==> src/rtl/key_step_pkg.sv <==
// Shared types and timing defaults for the pushbutton conditioner and step clock generator.
//   step_state_e         : step FSM state encoding (3 bits)
//   DEBOUNCE_50MHZ_20MS  : 20 ms of stable input at 50 MHz
//   STEP_HIGH_DEFAULT    : step_clk high time / minimum gap, in CLOCK_50 cycles
//   RUN_DIV_DEFAULT      : free-run half-period (0.5 s at 50 MHz)
package key_step_pkg;

  typedef enum logic [2:0] {
    StIdle    = 3'd0,
    StStepHi  = 3'd1,
    StStepGap = 3'd2,
    StRunHi   = 3'd3,
    StRunLo   = 3'd4
  } step_state_e;

  localparam int unsigned DEBOUNCE_50MHZ_20MS = 1000000;
  localparam int unsigned STEP_HIGH_DEFAULT   = 25;
  localparam int unsigned RUN_DIV_DEFAULT     = 25000000;

endpackage

==> src/rtl/key_debounce.sv <==
// Single-key conditioner: 2-flop synchronizer, stability counter, debounced level and
// one-cycle press/release pulses.
//   clk_i      : clock
//   rst_ni     : asynchronous active-low reset
//   key_ni     : raw pushbutton, active-low, asynchronous
//   level_o    : debounced level, 1 = pressed
//   press_o    : one-cycle pulse in the cycle level_o rises
//   release_o  : one-cycle pulse in the cycle level_o falls
module key_debounce
  import key_step_pkg::*;
#(
  parameter int unsigned DEBOUNCE_CYCLES = DEBOUNCE_50MHZ_20MS
) (
  input  logic clk_i,
  input  logic rst_ni,
  input  logic key_ni,
  output logic level_o,
  output logic press_o,
  output logic release_o
);

  localparam int unsigned CntW = $clog2(DEBOUNCE_CYCLES) + 1;
  localparam logic [CntW-1:0] CntLast = CntW'(DEBOUNCE_CYCLES - 1);

  // Synchronizer carries the raw active-low value so its reset state means "released".
  logic [1:0]      sync_q;
  logic            sample;
  logic [CntW-1:0] cnt_q, cnt_d;
  logic            level_q, level_d;
  logic            press_q, press_d;
  logic            release_q, release_d;

  assign sample = ~sync_q[1];

  always_comb begin
    cnt_d     = cnt_q;
    level_d   = level_q;
    press_d   = 1'b0;
    release_d = 1'b0;
    if (sample == level_q) begin
      // Any bounce back to the accepted level restarts the stability window.
      cnt_d = '0;
    end else if (cnt_q == CntLast) begin
      level_d   = sample;
      cnt_d     = '0;
      press_d   = sample;
      release_d = ~sample;
    end else begin
      cnt_d = cnt_q + 1'b1;
    end
  end

  always_ff @(posedge clk_i or negedge rst_ni) begin
    if (!rst_ni) begin
      sync_q    <= 2'b11;
      cnt_q     <= '0;
      level_q   <= 1'b0;
      press_q   <= 1'b0;
      release_q <= 1'b0;
    end else begin
      sync_q    <= {sync_q[0], key_ni};
      cnt_q     <= cnt_d;
      level_q   <= level_d;
      press_q   <= press_d;
      release_q <= release_d;
    end
  end

  assign level_o   = level_q;
  assign press_o   = press_q;
  assign release_o = release_q;

endmodule

==> src/rtl/key_step_conditioner.sv <==
// DE2 pushbutton front end for the system core: debounces every key and generates the
// core clock, either one fixed-width pulse per key 0 press or a free-running divided clock.
//   CLOCK_50    : 50 MHz board clock, the only clock
//   SYS_rst     : asynchronous active-low reset
//   KEY_n       : raw active-low pushbuttons
//   run_en      : free-run select (slide switch, asynchronous)
//   key_level   : debounced key state, 1 = pressed
//   key_press   : one-cycle pulse on accepted press
//   key_release : one-cycle pulse on accepted release
//   step_clk    : clock to the core, straight from a flop
//   step_busy   : step FSM not idle
module key_step_conditioner
  import key_step_pkg::*;
#(
  parameter int unsigned NUM_KEYS         = 4,
  parameter int unsigned DEBOUNCE_CYCLES  = DEBOUNCE_50MHZ_20MS,
  parameter int unsigned STEP_HIGH_CYCLES = STEP_HIGH_DEFAULT,
  parameter int unsigned RUN_DIV          = RUN_DIV_DEFAULT
) (
  input  logic                CLOCK_50,
  input  logic                SYS_rst,
  input  logic [NUM_KEYS-1:0] KEY_n,
  input  logic                run_en,
  output logic [NUM_KEYS-1:0] key_level,
  output logic [NUM_KEYS-1:0] key_press,
  output logic [NUM_KEYS-1:0] key_release,
  output logic                step_clk,
  output logic                step_busy
);

  localparam int unsigned StepCntW = $clog2(STEP_HIGH_CYCLES) + 1;
  localparam int unsigned DivCntW  = $clog2(RUN_DIV) + 1;
  localparam logic [StepCntW-1:0] StepLast = StepCntW'(STEP_HIGH_CYCLES - 1);
  localparam logic [DivCntW-1:0]  DivLast  = DivCntW'(RUN_DIV - 1);

  for (genvar g = 0; g < NUM_KEYS; g++) begin : g_key
    key_debounce #(
      .DEBOUNCE_CYCLES(DEBOUNCE_CYCLES)
    ) u_key_debounce (
      .clk_i    (CLOCK_50),
      .rst_ni   (SYS_rst),
      .key_ni   (KEY_n[g]),
      .level_o  (key_level[g]),
      .press_o  (key_press[g]),
      .release_o(key_release[g])
    );
  end

  logic [1:0]          run_sync_q;
  logic                run_s;
  step_state_e         state_q, state_d;
  logic [StepCntW-1:0] step_cnt_q, step_cnt_d;
  logic [DivCntW-1:0]  div_cnt_q, div_cnt_d;
  logic                step_clk_q, step_clk_d;

  assign run_s = run_sync_q[1];

  // Counters default to zero so every state change starts its phase from a clean count.
  always_comb begin
    state_d    = state_q;
    step_cnt_d = '0;
    div_cnt_d  = '0;
    step_clk_d = step_clk_q;
    case (state_q)
      StIdle: begin
        step_clk_d = 1'b0;
        if (run_s) begin
          state_d    = StRunHi;
          step_clk_d = 1'b1;
        end else if (key_press[0]) begin
          state_d    = StStepHi;
          step_clk_d = 1'b1;
        end
      end
      StStepHi: begin
        if (step_cnt_q == StepLast) begin
          state_d    = StStepGap;
          step_clk_d = 1'b0;
        end else begin
          step_cnt_d = step_cnt_q + 1'b1;
        end
      end
      StStepGap: begin
        if (step_cnt_q == StepLast) begin
          state_d = StIdle;
        end else begin
          step_cnt_d = step_cnt_q + 1'b1;
        end
      end
      StRunHi: begin
        // The high phase always runs to full length, even if run_s has dropped.
        if (div_cnt_q == DivLast) begin
          state_d    = StRunLo;
          step_clk_d = 1'b0;
        end else begin
          div_cnt_d = div_cnt_q + 1'b1;
        end
      end
      StRunLo: begin
        if (div_cnt_q == DivLast) begin
          if (run_s) begin
            state_d    = StRunHi;
            step_clk_d = 1'b1;
          end else begin
            state_d = StIdle;
          end
        end else begin
          div_cnt_d = div_cnt_q + 1'b1;
        end
      end
      default: begin
        state_d    = StIdle;
        step_clk_d = 1'b0;
      end
    endcase
  end

  always_ff @(posedge CLOCK_50 or negedge SYS_rst) begin
    if (!SYS_rst) begin
      run_sync_q <= 2'b00;
      state_q    <= StIdle;
      step_cnt_q <= '0;
      div_cnt_q  <= '0;
      step_clk_q <= 1'b0;
    end else begin
      run_sync_q <= {run_sync_q[0], run_en};
      state_q    <= state_d;
      step_cnt_q <= step_cnt_d;
      div_cnt_q  <= div_cnt_d;
      step_clk_q <= step_clk_d;
    end
  end

  assign step_clk  = step_clk_q;
  assign step_busy = (state_q != StIdle);

endmodule

==> config.mk <==
export PLATFORM = ihp-sg13g2
export DESIGN_NAME = key_step_conditioner
export DESIGN_NICKNAME = d
export VERILOG_FILES = /design/src/rtl/key_step_pkg.sv /design/src/rtl/key_debounce.sv /design/src/rtl/key_step_conditioner.sv
export SDC_FILE = /design/constraint.sdc
export NUM_CORES = 1
export LEC_CHECK = 0
export CAP_MARGIN = 20
export CORE_MARGIN = 22
export CORE_UTILIZATION = 45
export DETAILED_ROUTE_END_ITERATION = 16
export DONT_BUFFER_PORTS = 1
export PLACE_DENSITY = 0.76
export SYNTH_ARGS = -nofsm -noshare
export SYNTH_HDL_FRONTEND = slang
export SYNTH_SLANG_ARGS = --single-unit
==> constraint.sdc <==
create_clock -name CLOCK_50 -period 1.25 [get_ports CLOCK_50]
set_clock_uncertainty 0.05 [all_clocks]
set_input_delay 0.25 -clock CLOCK_50 [delete_from_list [all_inputs] [get_ports CLOCK_50]]
set_output_delay 0.25 -clock CLOCK_50 [all_outputs]
set_load 0.01 [all_outputs]
==> ihp-sg13g2_excerpts/config.mk <==
# Excerpt of ihp-sg13g2/config.mk
# The design's config.mk overrides what is set with ?=.
export DONT_USE_CELLS += \
sg13g2_lgcp_1 \
sg13g2_sighold \
sg13g2_slgcp_1 \
sg13g2_dfrbp_2
export IO_PLACER_V ?= Metal2
export IO_PLACER_H ?= Metal3
export MIN_ROUTING_LAYER    ?= Metal2
export MAX_ROUTING_LAYER    ?= Metal5
==> ihp-sg13g2_excerpts/tech.lef <==
# Excerpt of ihp-sg13g2/lef/sg13g2_tech.lef
LAYER Metal2
  TYPE ROUTING ;
  DIRECTION VERTICAL ;
  PITCH 0.48 ;
  WIDTH 0.20 ;
END Metal2
LAYER Metal3
  TYPE ROUTING ;
  DIRECTION HORIZONTAL ;
  PITCH 0.42 ;
  WIDTH 0.20 ;
END Metal3
LAYER Metal4
  TYPE ROUTING ;
  DIRECTION VERTICAL ;
  PITCH 0.48 ;
  WIDTH 0.20 ;
END Metal4
LAYER Metal5
  TYPE ROUTING ;
  DIRECTION HORIZONTAL ;
  PITCH 0.42 ;
  WIDTH 0.20 ;
END Metal5
# Excerpt of ihp-sg13g2/lef/sg13g2_stdcell.lef
SITE CoreSite
  CLASS CORE ;
  SIZE 0.48 BY 3.78 ;
END CoreSite
==> ihp-sg13g2_excerpts/setRC.tcl <==
# Excerpt of ihp-sg13g2/setRC.tcl
# kohm/um and pF/um, for estimates until the routed wires are extracted.
set_layer_rc -layer Metal2 -resistance 2.53519E-03 -capacitance 1.69121E-04
set_layer_rc -layer Metal3 -resistance 1.54329E-03 -capacitance 1.82832E-04
set_layer_rc -layer Metal4 -resistance 6.31424E-04 -capacitance 1.66454E-04
set_layer_rc -layer Metal5 -resistance 6.84051E-04 -capacitance 8.57431E-05
set_wire_rc -signal -resistance 2.07259E-03 -capacitance 1.73072E-04
set_wire_rc -clock -resistance 2.48603E-03 -capacitance 1.44812E-04
==> ihp-sg13g2_excerpts/cells.lib <==
/* Parts of the Liberty data used for synthesis and timing (excerpt, values as in the source).
   Cells: for some kinds of gate, the type with the most total area after synthesis of the first
   run. It also covers part of the worst setup path after layout of the first run. Some of that
   path's arcs have their delay table, in full. Further tables are examples, with their first few
   index points only. Everything else is left out. */
/* ihp-sg13g2/lib/sg13g2_stdcell_typ_1p20V_25C.lib */
library (sg13g2_stdcell_typ_1p20V_25C) {
  delay_model : table_lookup;
  capacitive_load_unit (1,pf);
  leakage_power_unit : "1pW";
  time_unit : "1ns";
  voltage_unit : "1V";
  input_threshold_pct_fall : 50;
  input_threshold_pct_rise : 50;
  nom_temperature : 25;
  nom_voltage : 1.2;
  output_threshold_pct_fall : 50;
  output_threshold_pct_rise : 50;
  slew_lower_threshold_pct_fall : 20;
  slew_lower_threshold_pct_rise : 20;
  slew_upper_threshold_pct_fall : 80;
  slew_upper_threshold_pct_rise : 80;
  operating_conditions (sg13g2_stdcell_typ_1p20V_25C) {
    process : 1;
    temperature : 25;
    voltage : 1.2;
  }
  lu_table_template (TIMING_DELAY_7x7ds1) {
    variable_1 : input_net_transition;
    variable_2 : total_output_net_capacitance;
  }
  power_lut_template (passive_POWER_7x1ds1) {
    variable_1 : input_transition_time;
  }
  cell (sg13g2_buf_1) {
    area : 7.2576;
    cell_leakage_power : 110.317;
    pin (X) {
      direction : "output";
      function : "A";
      max_capacitance : 0.3;
    }
    pin (A) {
      direction : "input";
      capacitance : 0.00226339;
    }
  }
  cell (sg13g2_dfrbpq_1) {
    area : 48.9888;
    cell_leakage_power : 510.516;
    pin (Q) {
      direction : "output";
      function : "IQ";
      max_capacitance : 0.3;
    }
    pin (CLK) {
      direction : "input";
      capacitance : 0.00276968;
      internal_power () {
        rise_power (passive_POWER_7x1ds1) {
          index_1 ("0.0186, 0.0966, 0.174");
          values ( \
            "0.0110468, 0.0106605, 0.0106869" \
          );
        }
      }
    }
    pin (D) {
      direction : "input";
      capacitance : 0.00141962;
    }
    pin (RESET_B) {
      direction : "input";
      capacitance : 0.00508666;
    }
    ff (IQ,IQN) {
      clear : "RESET_B'";
      clocked_on : "CLK";
      next_state : "D";
    }
  }
  cell (sg13g2_dfrbpq_2) {
    area : 50.8032;
    pin (Q) {
      direction : "output";
      function : "IQ";
      max_capacitance : 0.6;
      timing () {
        related_pin : "CLK";
        timing_sense : non_unate;
        timing_type : rising_edge;
        cell_rise (TIMING_DELAY_7x7ds1) {
          index_1 ("0.0186, 0.0966, 0.174, 0.3294, 0.6408, 1.263, 2.5074");
          index_2 ("0.001, 0.0468, 0.078, 0.1296, 0.216, 0.36, 0.6");
          values ( \
            "0.167479, 0.239245, 0.282804, 0.354412, 0.474129, 0.673521, 1.006", \
            "0.205028, 0.276785, 0.320311, 0.392013, 0.511729, 0.711206, 1.04357", \
            "0.230715, 0.302456, 0.345941, 0.417511, 0.537241, 0.736556, 1.0695", \
            "0.269105, 0.340814, 0.384362, 0.455974, 0.575667, 0.774967, 1.10725", \
            "0.3243, 0.396061, 0.439583, 0.511148, 0.630938, 0.830225, 1.16242", \
            "0.400433, 0.47233, 0.515871, 0.587529, 0.707205, 0.906748, 1.23883", \
            "0.502744, 0.575123, 0.618683, 0.690349, 0.810033, 1.00941, 1.34157" \
          );
        }
      }
    }
    pin (CLK) {
      direction : "input";
      capacitance : 0.00277906;
    }
    pin (D) {
      direction : "input";
      capacitance : 0.00142328;
    }
    pin (RESET_B) {
      direction : "input";
      capacitance : 0.00513072;
    }
    ff (IQ,IQN) {
      clear : "RESET_B'";
      clocked_on : "CLK";
      next_state : "D";
    }
  }
  cell (sg13g2_nand2_1) {
    area : 7.2576;
    cell_leakage_power : 81.2456;
    pin (Y) {
      direction : "output";
      function : "!(A*B)";
      max_capacitance : 0.3;
    }
    pin (A) {
      direction : "input";
      capacitance : 0.00288593;
    }
    pin (B) {
      direction : "input";
      capacitance : 0.00297812;
    }
  }
  cell (sg13g2_nand4_1) {
    area : 10.8864;
    pin (Y) {
      direction : "output";
      function : "!(A*B*C*D)";
      max_capacitance : 0.3;
      timing () {
        related_pin : "D";
        timing_sense : negative_unate;
        timing_type : combinational;
        cell_fall (TIMING_DELAY_7x7ds1) {
          index_1 ("0.0186, 0.0966, 0.174, 0.3294, 0.6408, 1.263, 2.5074");
          index_2 ("0.001, 0.0234, 0.039, 0.0648, 0.108, 0.18, 0.3");
          values ( \
            "0.0829563, 0.26089, 0.383439, 0.585524, 0.924268, 1.4886, 2.429", \
            "0.108794, 0.289985, 0.412895, 0.615797, 0.954387, 1.51909, 2.45905", \
            "0.1265, 0.313436, 0.436884, 0.639755, 0.978807, 1.54337, 2.48389", \
            "0.15249, 0.354015, 0.480567, 0.684932, 1.02435, 1.58912, 2.53059", \
            "0.187634, 0.422377, 0.557601, 0.77073, 1.11463, 1.68012, 2.62139", \
            "0.228723, 0.531543, 0.685669, 0.918641, 1.28188, 1.86062, 2.80524", \
            "0.284925, 0.693449, 0.885356, 1.15815, 1.56272, 2.18255, 3.1595" \
          );
        }
      }
    }
    pin (A) {
      direction : "input";
      capacitance : 0.00287103;
    }
    pin (B) {
      direction : "input";
      capacitance : 0.00301034;
    }
    pin (C) {
      direction : "input";
      capacitance : 0.00302907;
    }
    pin (D) {
      direction : "input";
      capacitance : 0.00299934;
    }
  }
  cell (sg13g2_nor2_1) {
    area : 7.2576;
    cell_leakage_power : 82.9235;
    pin (Y) {
      direction : "output";
      function : "!(A+B)";
      max_capacitance : 0.3;
    }
    pin (A) {
      direction : "input";
      capacitance : 0.00304068;
    }
    pin (B) {
      direction : "input";
      capacitance : 0.00291906;
    }
  }
  cell (sg13g2_xnor2_1) {
    area : 14.5152;
    cell_leakage_power : 194.767;
    pin (Y) {
      direction : "output";
      function : "!(A^B)";
      max_capacitance : 0.3;
    }
    pin (A) {
      direction : "input";
      capacitance : 0.00562179;
    }
    pin (B) {
      direction : "input";
      capacitance : 0.00508831;
    }
  }
}
=== Use of the excerpt's cells after synthesis of the first run ===
{| class="wikitable"
|+ Cells by type
! cell type !! count !! area (µm²)
|-
| dfrbpq_1 || 142 || 6956.4
|-
| nor2_1 || 128 || 929.0
|-
| xnor2_1 || 61 || 885.4
|-
| buf_1 || 48 || 348.4
|-
| nand2_1 || 46 || 333.8
|-
| nand4_1 || 29 || 315.7
|-
| other types (23) || 247 || 2629.0
|-
| all cells || 701 || 12397.7
|}

=== Cell delays on the worst setup path of the routed design of the first run ===
With extracted wires. A load is pins plus wire; the timer also models wire resistance, so a delay can differ from the table's value at that load.

* Kind: register to register
* Clock arrival at the launching flip-flop: 0.3572 ns

{| class="wikitable"
|+ Arc by arc
! cell type !! timing arc !! edge in and out !! input wire delay (ns) !! input transition (ns) !! fanout !! output load (pF) !! arc delay (ns)
|-
| dfrbpq_2 || CLK->Q || rise->rise || 0.0000 || 0.0253 || 3 || 0.0119 || 0.1877
|-
| nand4_1 || D->Y || rise->fall || 0.0001 || 0.0380 || 2 || 0.0103 || 0.1635
|-
| nor4_2 || D->Y || fall->rise || 0.0001 || 0.1454 || 2 || 0.0101 || 0.1544
|-
| nand4_1 || B->Y || rise->fall || 0.0001 || 0.1543 || 1 || 0.0046 || 0.1423
|-
| buf_2 || A->X || fall->fall || 0.0000 || 0.1059 || 8 || 0.0276 || 0.1367
|-
| buf_1 || A->X || fall->fall || 0.0002 || 0.0556 || 1 || 0.0041 || 0.0760
|-
| or3_1 || C->X || fall->fall || 0.0000 || 0.0238 || 1 || 0.0039 || 0.1243
|-
| a21oi_1 || A2->Y || fall->rise || 0.0000 || 0.0365 || 1 || 0.0026 || 0.0707
|}

* Data arrival time: 1.4134 ns
* Data required time: 1.4318 ns
* Slack: 0.0183 ns

==> results of run 1 <==
routing by layer:
layer   global-route usage  wire length (um)  vias to the layer above
Metal5                   0                 4                        -
Metal3              0.0750              6590                       70
Metal2               0.137             10100                     2126
Metal4            0.000400               352                        2
Metal1                   -                 -                     2626
cells in the final DEF, fill, tap and decap left out, drive strengths merged:
cell type / netlist / routed
or2: 1 / 1
or4: 4 / 4
mux2: 2 / 2
nor3: 27 / 27
a21oi: 6 / 6
nand4: 29 / 29
dfrbpq: 142 / 142
and2: 4 / 4
nor2b: 13 / 13
a22oi: 3 / 3
nand2: 46 / 46
nand3: 32 / 32
xor2: 47 / 47
nor2: 128 / 128
and4: 12 / 12
o21ai: 16 / 16
buf: 50 / 140
xnor2: 61 / 61
nor4: 19 / 19
a21o: 1 / 1
or3: 5 / 5
a221oi: 1 / 1
dlygate4sd3: 0 / 5
inv: 33 / 47
nand2b: 13 / 13
and3: 6 / 6
worst max-delay path, stage by stage (launching register included):
cell and delay [ns]:
dfrbpq_2 0.19, nand4_1 0.16, nor4_2 0.15, nand4_1 0.14, buf_2 0.14, buf_1 0.08
or3_1 0.12, a21oi_1 0.07
metrics by stage:
step / cell area [sq um] / hold slack [ns]
floorplan: 12400 / 0.134
global placement: 12600 / 0.134
detailed placement: 12600 / 0.134
CTS: 14300 / 0.00657
global route: 14500 / 0.0274
finish: 14500 / -0.0464
flip-flops by register name, indices dropped and copies added, names as in the netlist:
signal / cells
g_key.u_key_debounce.cnt_q: 84
div_cnt_q: 26
g_key.u_key_debounce.sync_q: 8
step_cnt_q: 6
g_key.u_key_debounce.level_o: 4
g_key.u_key_debounce.press_o: 4
g_key.u_key_debounce.release_o: 4
state_q: 3
run_sync_q: 2
step_clk: 1
cells by family (layout without fill, tap and decap cells):
| kind of cell | Yosys count | after routing | synth area share |
|---|---|---|---|
| XOR/XNOR | 108 | 108 | 0.126 |
| multiplexers | 2 | 2 | 0.00293 |
| flip-flops | 142 | 142 | 0.561 |
| buffers and inverters | 83 | 192 | 0.0457 |
| AND/OR/NAND/NOR | 339 | 339 | 0.243 |
| AO/OA/AOI/OAI | 27 | 27 | 0.0214 |
cell usage after synthesis (6+ instances only):
library cell  instances  area share
dfrbpq_1            142        0.56
nor2_1              128       0.075
xnor2_1              61       0.071
buf_1                48       0.028
xor2_1               47       0.055
nand2_1              46       0.027
inv_1                33       0.014
nand3_1              32       0.023
nand4_1              29       0.025
nor3_1               27       0.020
nor4_1               16       0.014
o21ai_1              16       0.012
nand2b_1             13      0.0095
nor2b_1              13      0.0095
and4_1               12       0.014
and3_1                6      0.0061
report_power, final:
group	switching [uW]	total, uW	internal (uW)
registers	105	6460	6360
clock network	1570	5390	3820
logic	347	656	309
worst max-delay path by stage:
| stage | depth (start not counted) | from | slack (ns) | end |
|---|---|---|---|---|
| final | 7 | g_key[0].u_key_debounce.cnt_q[3] | 0.02 | g_key[0].u_key_debounce.cnt_q[19] |
| after global routing | 5 | g_key[2].u_key_debounce.cnt_q[11] | -0.07 | g_key[2].u_key_debounce.cnt_q[20] |
| after CTS | 7 | div_cnt_q[1] | 0.0004 | div_cnt_q[16] |
| after detailed placement | 6 | div_cnt_q[3] | -0.02 | div_cnt_q[23] |
| after global placement | 6 | div_cnt_q[3] | 0.02 | div_cnt_q[23] |
| after floorplan | 7 | g_key[0].u_key_debounce.cnt_q[0] | -0.08 | g_key[0].u_key_debounce.cnt_q[20] |
cell type report:
class / instances / area, sq um / area share
repair buffers: 96 / 818 / 0.0563
clock buffers: 49 / 1500 / 0.103
flip-flops and latches: 142 / 6970 / 0.480
clock inverters: 14 / 76.2 / 0.00524
inverters: 33 / 180 / 0.0124
multi-input cells: 476 / 4990 / 0.343
what timing repair did:
item | CTS | global route
hold buffers | 5 | 0
endpoints found under the hold margin | 5 | 0
pin swaps | 3 | 19
setup buffers | 0 | 13
gates resized for setup | 7 | 38
endpoints found under the setup margin | 13 | 57
==> qor.txt, run 1 <==
Core footprint: 0.0269 sq mm
Pwr Density: 860 mW/mm^2
Peak supply drop: 9.21 mV
Crit Path Class: register to register
DP HPWL: 10,700 um
Layout cell share with drive strength beyond 1: 0.126
CTS tree: done
H-Tree Depth: 5
CP endpoint kind: register
CP Launch Type: register
Reg clk slew, reported paths: 0.03 ns
Drt wl/cell: 21.1 um
Crit Path Max Fanout: 8
Synthesized area per cell: 17.7 sq um
TNS Setup: 0 ns
Pin count of the biggest net entering global routing: 143
Worst-case reg-to-reg path depth: 7
Post-synthesis cell type count: 29
Root Driver: buf_8
Worst Path Arrival: 1.41 ns
Antenna Violating Nets Remaining: 0
Crit Reg-Reg Startpoint: g_key[0].u_key_debounce.cnt_q[3]
Warnings from Yosys: 1
Overall Power: 12,500 uW
Failing checks: hold timing, fanout limit
Die Span Y: 210 um
Tcrit/Tclk final: 0.985
RSZ-0062 raised after global routing: true
Antenna cell count: 0
Non-filler instance count after layout: 810
Clock latency on the worst-skew pair: 0.37 ns
Filler instances: 1,369
Clock sinks: 142
CTS buffer count: 49
Leak pwr: 0.877 uW
Max-slew headroom: 0.901
Max Transition Viols Final: 0
Io pins: 21
Net Count, Synth: 708
Routed WL: 17,100 um
Area grow syn2layout: 17.3%
Max-fanout violation count: 1
Via Count: 4,824
Dominant synthesized flop cell: dfrbpq_1
Die X: 210 um
Max Fclk: 812 MHz
Port Buf Inserts: 0
Vias per cell: 5.96
CTS Buffer Depth: 3
Post-Syn Area: 0.0124 sq mm
Required time of the worst setup path: 1.43 ns
Seq/Total Area, Yosys: 0.561
Reg2Reg Setup Slack: 0.02 ns
Global-route wire length before repair: 27,700 um
Status: finished, violations left
Grt ovf: 0
Flip-flop and latch count after synthesis: 142
Drt drc: 0
Total track usage: 0.0514
Starting density of the core: 0.461
Total die area: 0.0441 sq mm
Min cycle time layout: 1.23 ns
Number of DRC markers in iteration 0: 214
MaxCap Viol Count: 0
Fin util: 0.540
FF-to-FF End: g_key[0].u_key_debounce.cnt_q[19]
Row count: 43
Synth Instances: 701
Final hold slack: -0.0464 ns
Drt pass-1 iters: 4
Slew @ Worst Pin: 0.247 ns
Vias in the first global route: 4,792
Nets: 805
Pre-CTS WS: -0.0177 ns
Initial antenna violation count: 0
GP Congestion: 0.457
Post-Place Cells: 729
Crit path setup slack, layout: 0.0183 ns
Final hold vios: 32
Num tapcells: 0
HP Class: input pin to async pin
Final setup vio count: 0
No activity file was read; power rests on OpenSTA's default activity.
==> inputs of run 2 (changes only) <==
--- a/config.mk
+++ b/config.mk
@@ -6,11 +6,12 @@
 export NUM_CORES = 1
 export LEC_CHECK = 0
 export CAP_MARGIN = 20
+export CORE_ASPECT_RATIO = 1.4
 export CORE_MARGIN = 22
 export CORE_UTILIZATION = 45
 export DETAILED_ROUTE_END_ITERATION = 16
 export DONT_BUFFER_PORTS = 1
-export PLACE_DENSITY = 0.76
+export PLACE_DENSITY = 0.64
 export SYNTH_ARGS = -nofsm -noshare
 export SYNTH_HDL_FRONTEND = slang
 export SYNTH_SLANG_ARGS = --single-unit
==> run 2 against run 1 <==
Effect of this change: the flow finishes with violations (hold timing, fanout limit, setup timing); routed wire length grew 7.1%; non-clock buffer count grew 9; power is essentially flat; hold slack gained 0.0076 ns; flip-flop and latch count is the same; die area grew 0.47%; design area grew 0.47%; setup slack lost 0.065 ns; largest cell class unchanged.
==> qor.txt, run 2 (same netlist as run 1, synthesis figures left out) <==
Overall Power: 12,500 uW (about the same)
Clock Power Share: 0.434 (was 0.431)
P_sw: 2060 uW (was 2020 uW)
Min cycle time layout: 1.30 ns (was 1.23 ns)
Max Transition Viols Final: 0 (unchanged)
Die X: 184 um (was 210 um)
HP Class: input pin to async pin (unchanged)
Total die area: 0.0443 sq mm (was 0.0441 sq mm)
Crit Path Max Fanout: 4 (was 8)
Via Count: 4,979 (was 4,824)
Top cell by count, worst path: nand4_1 (unchanged)
Grt ovf: 0 (unchanged)
Int Power: 10,500 uW (about the same)
H-Tree Depth: 5 (unchanged)
Seq pwr share: 0.516 (was 0.517)
Max stage delay cell, worst path: nand4_1 (was dfrbpq_2)
Max-fanout violation count: 1 (unchanged)
Die Span Y: 240 um (was 210 um)
Most frequent cells in the layout: dfrbpq_1, nor2_1, buf_1 (unchanged)
Final hold slack: -0.0388 ns (was -0.0464 ns)
Pin count of the biggest net entering global routing: 143 (unchanged)
Buffers and inverters on the worst path: 2 (unchanged)
Layout cell share with drive strength beyond 1: 0.132 (was 0.126)
Tcrit/Tclk final: 1.04 (was 0.985)
Antenna Violating Nets Remaining: 0 (unchanged)
Combinational power share: 0.050 (was 0.052)
Area grow syn2layout: 17.8% (was 17.3%)
Status: finished, violations left (unchanged)
Drt wl/cell: 22.3 um (was 21.1 um)
Max-slew headroom: 0.880 (was 0.901)
Reg clk slew, reported paths: 0.02 ns (was 0.03 ns)
CP delay by family, top: simple AND/OR/NAND/NOR gates (unchanged)
CP Launch Type: register (unchanged)
DP Area: 0.0126 sq mm (about the same)
Global-route wire length before repair: 29,200 um (was 27,700 um)
Required time of the worst setup path: 1.43 ns (about the same)
Num tapcells: 0 (unchanged)
Largest register FFs: 84 (unchanged)
Starting density of the core: 0.459 (was 0.461)
Pwr Density: 856 mW/mm^2 (was 860 mW/mm^2)
Failing checks: hold timing, fanout limit, setup timing (was hold timing, fanout limit)
Final setup vio count: 5 (was 0)
Clock sinks: 142 (unchanged)
Clock latency on the worst-skew pair: 0.37 ns (about the same)
GP Congestion: 0.464 (was 0.457)
Switching share of power: 0.164 (was 0.161)
Core footprint: 0.0270 sq mm (was 0.0269 sq mm)
Final hold vios: 95 (was 32)
Drt drc: 0 (unchanged)
Vias per cell: 6.08 (was 5.96)
Row count: 51 (was 43)
CTS buffer count: 49 (unchanged)
Routed WL: 18,300 um (was 17,100 um)
Initial antenna violation count: 0 (unchanged)
Critical-path cell list: nand4_1 > buf_1 > buf_8 > nor4_2 > nand4_1 > xor2_1 > nor2_1 (was nand4_1 > nor4_2 > nand4_1 > buf_2 > buf_1 > or3_1 > a21oi_1)
CTS tree: done (unchanged)
Vias in the first global route: 4,848 (was 4,792)
Largest registers: g_key.u_key_debounce.cnt_q (84), div_cnt_q (26), g_key.u_key_debounce.sync_q (8) (unchanged)
CTS Buffer Depth: 3 (unchanged)
DP HPWL: 12,000 um (was 10,700 um)
Filler instances: 1,439 (was 1,369)
MaxCap Viol Count: 0 (unchanged)
Crit path setup slack, layout: -0.0467 ns (was 0.0183 ns)
Number of DRC markers in iteration 0: 292 (was 214)
Max Fclk: 771 MHz (was 812 MHz)
Crit Path Class: register to register (unchanged)
Root Driver: buf_8 (unchanged)
Antenna cell count: 0 (unchanged)
Drt pass-1 iters: 4 (unchanged)
Final Cell Area: 0.0146 sq mm (was 0.0145 sq mm)
CP peak stage delay: 0.20 ns (was 0.19 ns)
Nets: 814 (was 805)
RSZ-0062 raised after global routing: true (unchanged)
Slew @ Worst Pin: 0.301 ns (was 0.247 ns)
Port Buf Inserts: 0 (unchanged)
Worst Path Arrival: 1.48 ns (was 1.41 ns)
Total track usage: 0.0551 (was 0.0514)
Io pins: 21 (unchanged)
Peak supply drop: 14.2 mV (was 9.21 mV)
Most flop-heavy register: g_key.u_key_debounce.cnt_q (unchanged)
Commonest non-fill, non-tap cell in the layout: dfrbpq_1 (unchanged)
Leak pwr: 0.865 uW (was 0.877 uW)
CP endpoint kind: register (unchanged)
[run 2: changes by cell type in the layout (fill, tap and decap cells not counted), sizes merged]
| cell | change |
|---|---|
| buf | +9 |
[run 2: timing repair]
item                       CTS  global route
setup buffers                0            24
resized for setup            5            45
hold buffers                 5             0
hold endpoints to repair     5             0
pin swaps                    1            32
setup endpoints to repair    4            58
[run 2: final cells by class]
class / instances / area (sq um) / area share
Sequential cell: 142 / 6980 / 0.478
Timing Repair Buffer: 105 / 880 / 0.0602
Clock buffer: 49 / 1500 / 0.103
Clock inverter: 14 / 76.2 / 0.00522
Multi-Input combinational cell: 476 / 4990 / 0.342
Inverter: 33 / 180 / 0.0123
[run 2: layer usage]
layer / up-vias / part of all wire / global-route usage / wire (um)
Metal1: 2641 / - / - / -
Metal2: 2264 / 0.63 / 0.160 / 11500
Metal3: 74 / 0.35 / 0.0704 / 6450
Metal4: 0 / 0.018 / 0.000303 / 324
Metal5: - / 0 / 0 / 0
[run 2: metrics by stage]
stage	setup WS [ns]	cells	setup TNS, ns	utilization	hold slack (ns)
after floorplan	-0.0832	701	-0.330	-	0.134
after global placement	0.0255	727	0	0.465	0.136
after detailed placement	0.000429	727	0	0.465	0.137
after CTS	0.00724	795	0	0.527	0.00272
after global routing	-0.126	819	-1.29	0.541	0.0218
final	-0.0467	819	-0.128	0.541	-0.0388
[run 2: power by group through the flow]
stage          Sequential [uW]  Clock [uW]  Combinational, uW
2_1_floorplan             6450           0                473
3_3_place_gp              6490           0                579
3_5_place_dp              6490           0                595
4_1_cts                   6450        5500                616
5_1_grt                   6470        5720                693
6_report                  6460        5420                625
[run 2: worst paths after layout]
path / start / endpoint / slack (ns) / cells after the start
max in group asynchronous: SYS_rst / g_key[0].u_key_debounce.cnt_q[11] / 1.10 / 0
min in group CLOCK_50: g_key[2].u_key_debounce.sync_q[0] / g_key[2].u_key_debounce.sync_q[1] / 0.14 / 0
worst max-delay path: div_cnt_q[1] / div_cnt_q[18] / -0.05 / 7
worst min register to register: g_key[2].u_key_debounce.sync_q[0] / g_key[2].u_key_debounce.sync_q[1] / 0.14 / 0
worst max register to register: div_cnt_q[1] / div_cnt_q[18] / -0.05 / 7
worst min-delay path: SYS_rst / g_key[1].u_key_debounce.cnt_q[6] / -0.04 / 0
[run 2: worst reg2reg max path, delay by kind of cell (launching register included)]
family        cells  stage delay, ns
simple gates      4            0.58
buf+inv           2            0.21
flops             1            0.18
xor+xnor          1            0.14
==> inputs of run 3 (changes only) <==
--- a/config.mk
+++ b/config.mk
@@ -11,7 +11,9 @@
 export CORE_UTILIZATION = 45
 export DETAILED_ROUTE_END_ITERATION = 16
 export DONT_BUFFER_PORTS = 1
-export PLACE_DENSITY = 0.64
+export PLACE_DENSITY = 0.63
+export SLEW_MARGIN = 25
 export SYNTH_ARGS = -nofsm -noshare
 export SYNTH_HDL_FRONTEND = slang
+export SYNTH_HIERARCHICAL = 1
 export SYNTH_SLANG_ARGS = --single-unit
==> run 3 against run 2 <==
Effect of this change: the flow finishes with violations (hold timing, fanout limit); clock power hardly changed; critical path depth did not move; routed wire length up 6.0%; register-to-register slack better by 0.07 ns; combinational power shrank 6.7%; global-route usage increased by 0.49 points; flip-flop and latch count unchanged; hold slack got worse by 0.0034 ns; critical path type unchanged; critical endpoint is now div_cnt_q[24]; largest cell class unchanged; largest power group unchanged.
==> qor.txt, run 3 <==
Status: finished, violations left (unchanged)
Failing checks: hold timing, fanout limit (was hold timing, fanout limit, setup timing)
Flip-flop and latch count after synthesis: 142 (unchanged)
Peak supply drop: 22.7 mV (was 14.2 mV)
Pre-CTS WS: -0.0180 ns (was 0.000429 ns)
Via Count: 5,444 (was 4,979)
Antenna cell count: 0 (unchanged)
Top cell by count, worst path: buf_1 (was nand4_1)
Worst Path Arrival: 1.42 ns (was 1.48 ns)
Reg clk slew, reported paths: 0.03 ns (was 0.02 ns)
Net Count, Synth: 706 (was 708)
CP delay by family, top: simple AND/OR/NAND/NOR gates (unchanged)
Post-synth top area share: 0.541 (was 0.561)
Final hold vios: 133 (was 95)
Simple-gate share of the synthesized area: 0.262 (was 0.243)
MaxCap Viol Count: 0 (unchanged)
CTS tree: done (unchanged)
Core footprint: 0.0280 sq mm (was 0.0270 sq mm)
TNS Setup: 0 ns (was -0.128 ns)
HP Class: input pin to async pin (unchanged)
Row count: 52 (was 51)
Pin count of the biggest net entering global routing: 143 (unchanged)
Compound-gate portion of the synthesized area: 0.0636 (was 0.0214)
Vias in the first global route: 5,452 (was 4,848)
Slew @ Worst Pin: 0.306 ns (was 0.301 ns)
Min cycle time layout: 1.22 ns (was 1.30 ns)
Clock sinks: 142 (unchanged)
GP Congestion: 0.468 (was 0.464)
Routed WL: 19,400 um (was 18,300 um)
Die Span Y: 244 um (was 240 um)
Port Buf Inserts: 0 (unchanged)
Nets: 827 (was 814)
Final Cell Area: 0.0149 sq mm (was 0.0146 sq mm)
Total track usage: 0.0600 (was 0.0551)
Seq/Total Area, Yosys: 0.541 (was 0.561)
Warnings from Yosys: 7 (was 1)
Clock latency on the worst-skew pair: 0.37 ns (about the same)
Buffers and inverters on the worst path: 2 (unchanged)
Initial antenna violation count: 0 (unchanged)
CTS Buffer Depth: 3 (unchanged)
Max Transition Viols Final: 0 (unchanged)
DP Area: 0.0130 sq mm (was 0.0126 sq mm)
Largest registers: g_key.u_key_debounce/cnt_q (84), div_cnt_q (26), g_key.u_key_debounce/sync_q (8) (was g_key.u_key_debounce.cnt_q (84), div_cnt_q (26), g_key.u_key_debounce.sync_q (8))
CP endpoint kind: register (unchanged)
Leak pwr: 0.902 uW (was 0.865 uW)
Register area: 0.00696 sq mm (was 0.00698 sq mm)
Tcrit/Tclk final: 0.979 (was 1.04)
Critical-path cell list: nand4_1 > nor4_2 > buf_1 > nand3_1 > buf_1 > o21ai_1 > a21oi_1 (was nand4_1 > buf_1 > buf_8 > nor4_2 > nand4_1 > xor2_1 > nor2_1)
Most flop-heavy register: g_key.u_key_debounce/cnt_q (was g_key.u_key_debounce.cnt_q)
Pwr Density: 833 mW/mm^2 (was 856 mW/mm^2)
Multi-input logic area: 0.00546 sq mm (was 0.00499 sq mm)
Crit Path Class: register to register (unchanged)
Post-synthesis mux area share: 0.00706 (was 0.00293)
Drt pass-1 iters: 4 (unchanged)
Global-route wire length before repair: 32,700 um (was 29,200 um)
Root Driver: buf_8 (unchanged)
Max stage delay cell, worst path: dfrbpq_1 (was nand4_1)
Top post-synthesis cells by count: dfrbpq_1, nor2_1, xor2_1, nand2_1, o21ai_1 (was dfrbpq_1, nor2_1, xnor2_1, buf_1, xor2_1)
Antenna Violating Nets Remaining: 0 (unchanged)
Max Fclk: 817 MHz (was 771 MHz)
CP Launch Type: register (unchanged)
Drt wl/cell: 23.3 um (was 22.3 um)
Vias per cell: 6.54 (was 6.08)
Layout cell share with drive strength beyond 1: 0.120 (was 0.132)
Io pins: 21 (unchanged)
Synth Instances: 699 (was 701)
Busiest grt layer: Metal2 (unchanged)
Largest family of logic cells by synthesized area: simple AND/OR/NAND/NOR gates (unchanged)
Metal4 GRT Util: 0.000594 (was 0.000303)
Max-fanout violation count: 2 (was 1)
Dominant synthesized flop cell: dfrbpq_1 (unchanged)
Largest register FFs: 84 (unchanged)
Post-synth top area cell: dfrbpq_1 (unchanged)
Commonest non-fill, non-tap cell in the layout: dfrbpq_1 (unchanged)
H-Tree Depth: 5 (unchanged)
CTS buffer count: 49 (unchanged)
DP HPWL: 13,000 um (was 12,000 um)
Die X: 187 um (was 184 um)
Final hold slack: -0.0421 ns (was -0.0388 ns)
Filler instances: 1,526 (was 1,439)
Post-Syn Area: 0.0129 sq mm (was 0.0124 sq mm)
Post-synthesis xor/xnor area fraction: 0.0869 (was 0.126)
Grt ovf: 0 (unchanged)
Metal2 Resource Use GR: 0.169 (was 0.160)
Most frequent cells in the layout: dfrbpq_1, buf_1, nor2_1 (was dfrbpq_1, nor2_1, buf_1)
Most frequent cell after synthesis: dfrbpq_1 (unchanged)
Required time of the worst setup path: 1.44 ns (was 1.43 ns)
Max-slew headroom: 0.878 (was 0.880)
Crit path setup slack, layout: 0.0259 ns (was -0.0467 ns)
Area grow syn2layout: 16.3% (was 17.8%)
CP peak stage delay: 0.18 ns (was 0.20 ns)
Total die area: 0.0456 sq mm (was 0.0443 sq mm)
Crit Path Max Fanout: 5 (was 4)
Num tapcells: 0 (unchanged)
RSZ-0062 raised after global routing: true (unchanged)
Largest cells by area after synthesis: dfrbpq_1, xor2_1, nor2_1, xnor2_1, nand4_1 (was dfrbpq_1, nor2_1, xnor2_1, xor2_1, buf_1)
Number of DRC markers in iteration 0: 317 (was 292)
GRT Metal3 Usage: 0.0807 (was 0.0704)
Drt drc: 0 (unchanged)
Final setup vio count: 0 (was 5)
Starting density of the core: 0.459 (about the same)
Post-synthesis cell type count: 31 (was 29)
Synthesized area per cell: 18.4 sq um (was 17.7 sq um)
## run 3: cells by family (layout without fill, tap and decap cells)
| logic type | after synthesis | after routing |
|---|---|---|
| and+or+nand+nor | 349 | 349 |
| DFF | 142 | 142 |
| AOI/OAI and AO/OA | 78 | 78 |
| xor gates and xnor gates | 77 | 77 |
| buffers and inverters | 48 | 181 |
| muxes | 5 | 5 |
## run 3: layout make-up
type / count / share of cell area
Timing Repair Buffer: 103 / 0.0581
Clock inverter: 14 / 0.00510
Multi-Input combinational cell: 509 / 0.365
Sequential cell: 142 / 0.466
Inverter: 15 / 0.00546
Clock buffer: 49 / 0.101
## run 3: worst paths after layout
path                       slack, ns                                end  cells after the start                              start
max                             0.03                      div_cnt_q[24]                      7                      div_cnt_q[14]
max in group asynchronous       0.60    g_key[3].u_key_debounce/press_o                      1                            SYS_rst
min reg2reg                     0.14  g_key[3].u_key_debounce/sync_q[1]                      0  g_key[3].u_key_debounce/sync_q[0]
min in group CLOCK_50           0.14  g_key[3].u_key_debounce/sync_q[1]                      0  g_key[3].u_key_debounce/sync_q[0]
min                            -0.04  g_key[0].u_key_debounce/sync_q[0]                      0                            SYS_rst
max reg2reg                     0.03                      div_cnt_q[24]                      7                      div_cnt_q[14]
## run 3: layer usage
metal	wire length (um)	vias to the layer above
Metal1	-	2838
Metal2	11600	2458
Metal3	7050	146
Metal4	701	2
Metal5	12	-
## run 3: report_power, final
group	switching, uW	internal (uW)
Sequential	95.3	6350
Combinational	328	254
Clock	1600	3820
Total	2020	10400
## run 3: per-stage QoR
stage | util | total power [uW] | hold slack (ns) | std cells
after global placement | 0.465 | 6990 | 0.135 | 744
final | 0.533 | 12400 | -0.0421 | 832
after detailed placement | 0.465 | 7020 | 0.136 | 744
after global routing | 0.533 | 12800 | 0.0106 | 832
after CTS | 0.525 | 12500 | 0.00427 | 813
after floorplan | - | 6870 | 0.134 | 699
## run 3: timing repair
| item | 4_1_cts | 5_1_grt |
|---|---|---|
| hold buffers | 5 | 1 |
| pin swaps | 1 | 15 |
| setup buffers | 1 | 18 |
| resized for setup | 2 | 20 |
| setup endpoints to repair | 4 | 44 |
| hold endpoints to repair | 5 | 9 |
## run 3: worst reg2reg max path, stage delays in order, from the launching register on
cell and delay [ns]:
dfrbpq_1 0.18, nand4_1 0.18, nor4_2 0.18, buf_1 0.15
nand3_1 0.11, buf_1 0.10, o21ai_1 0.09, a21oi_1 0.07
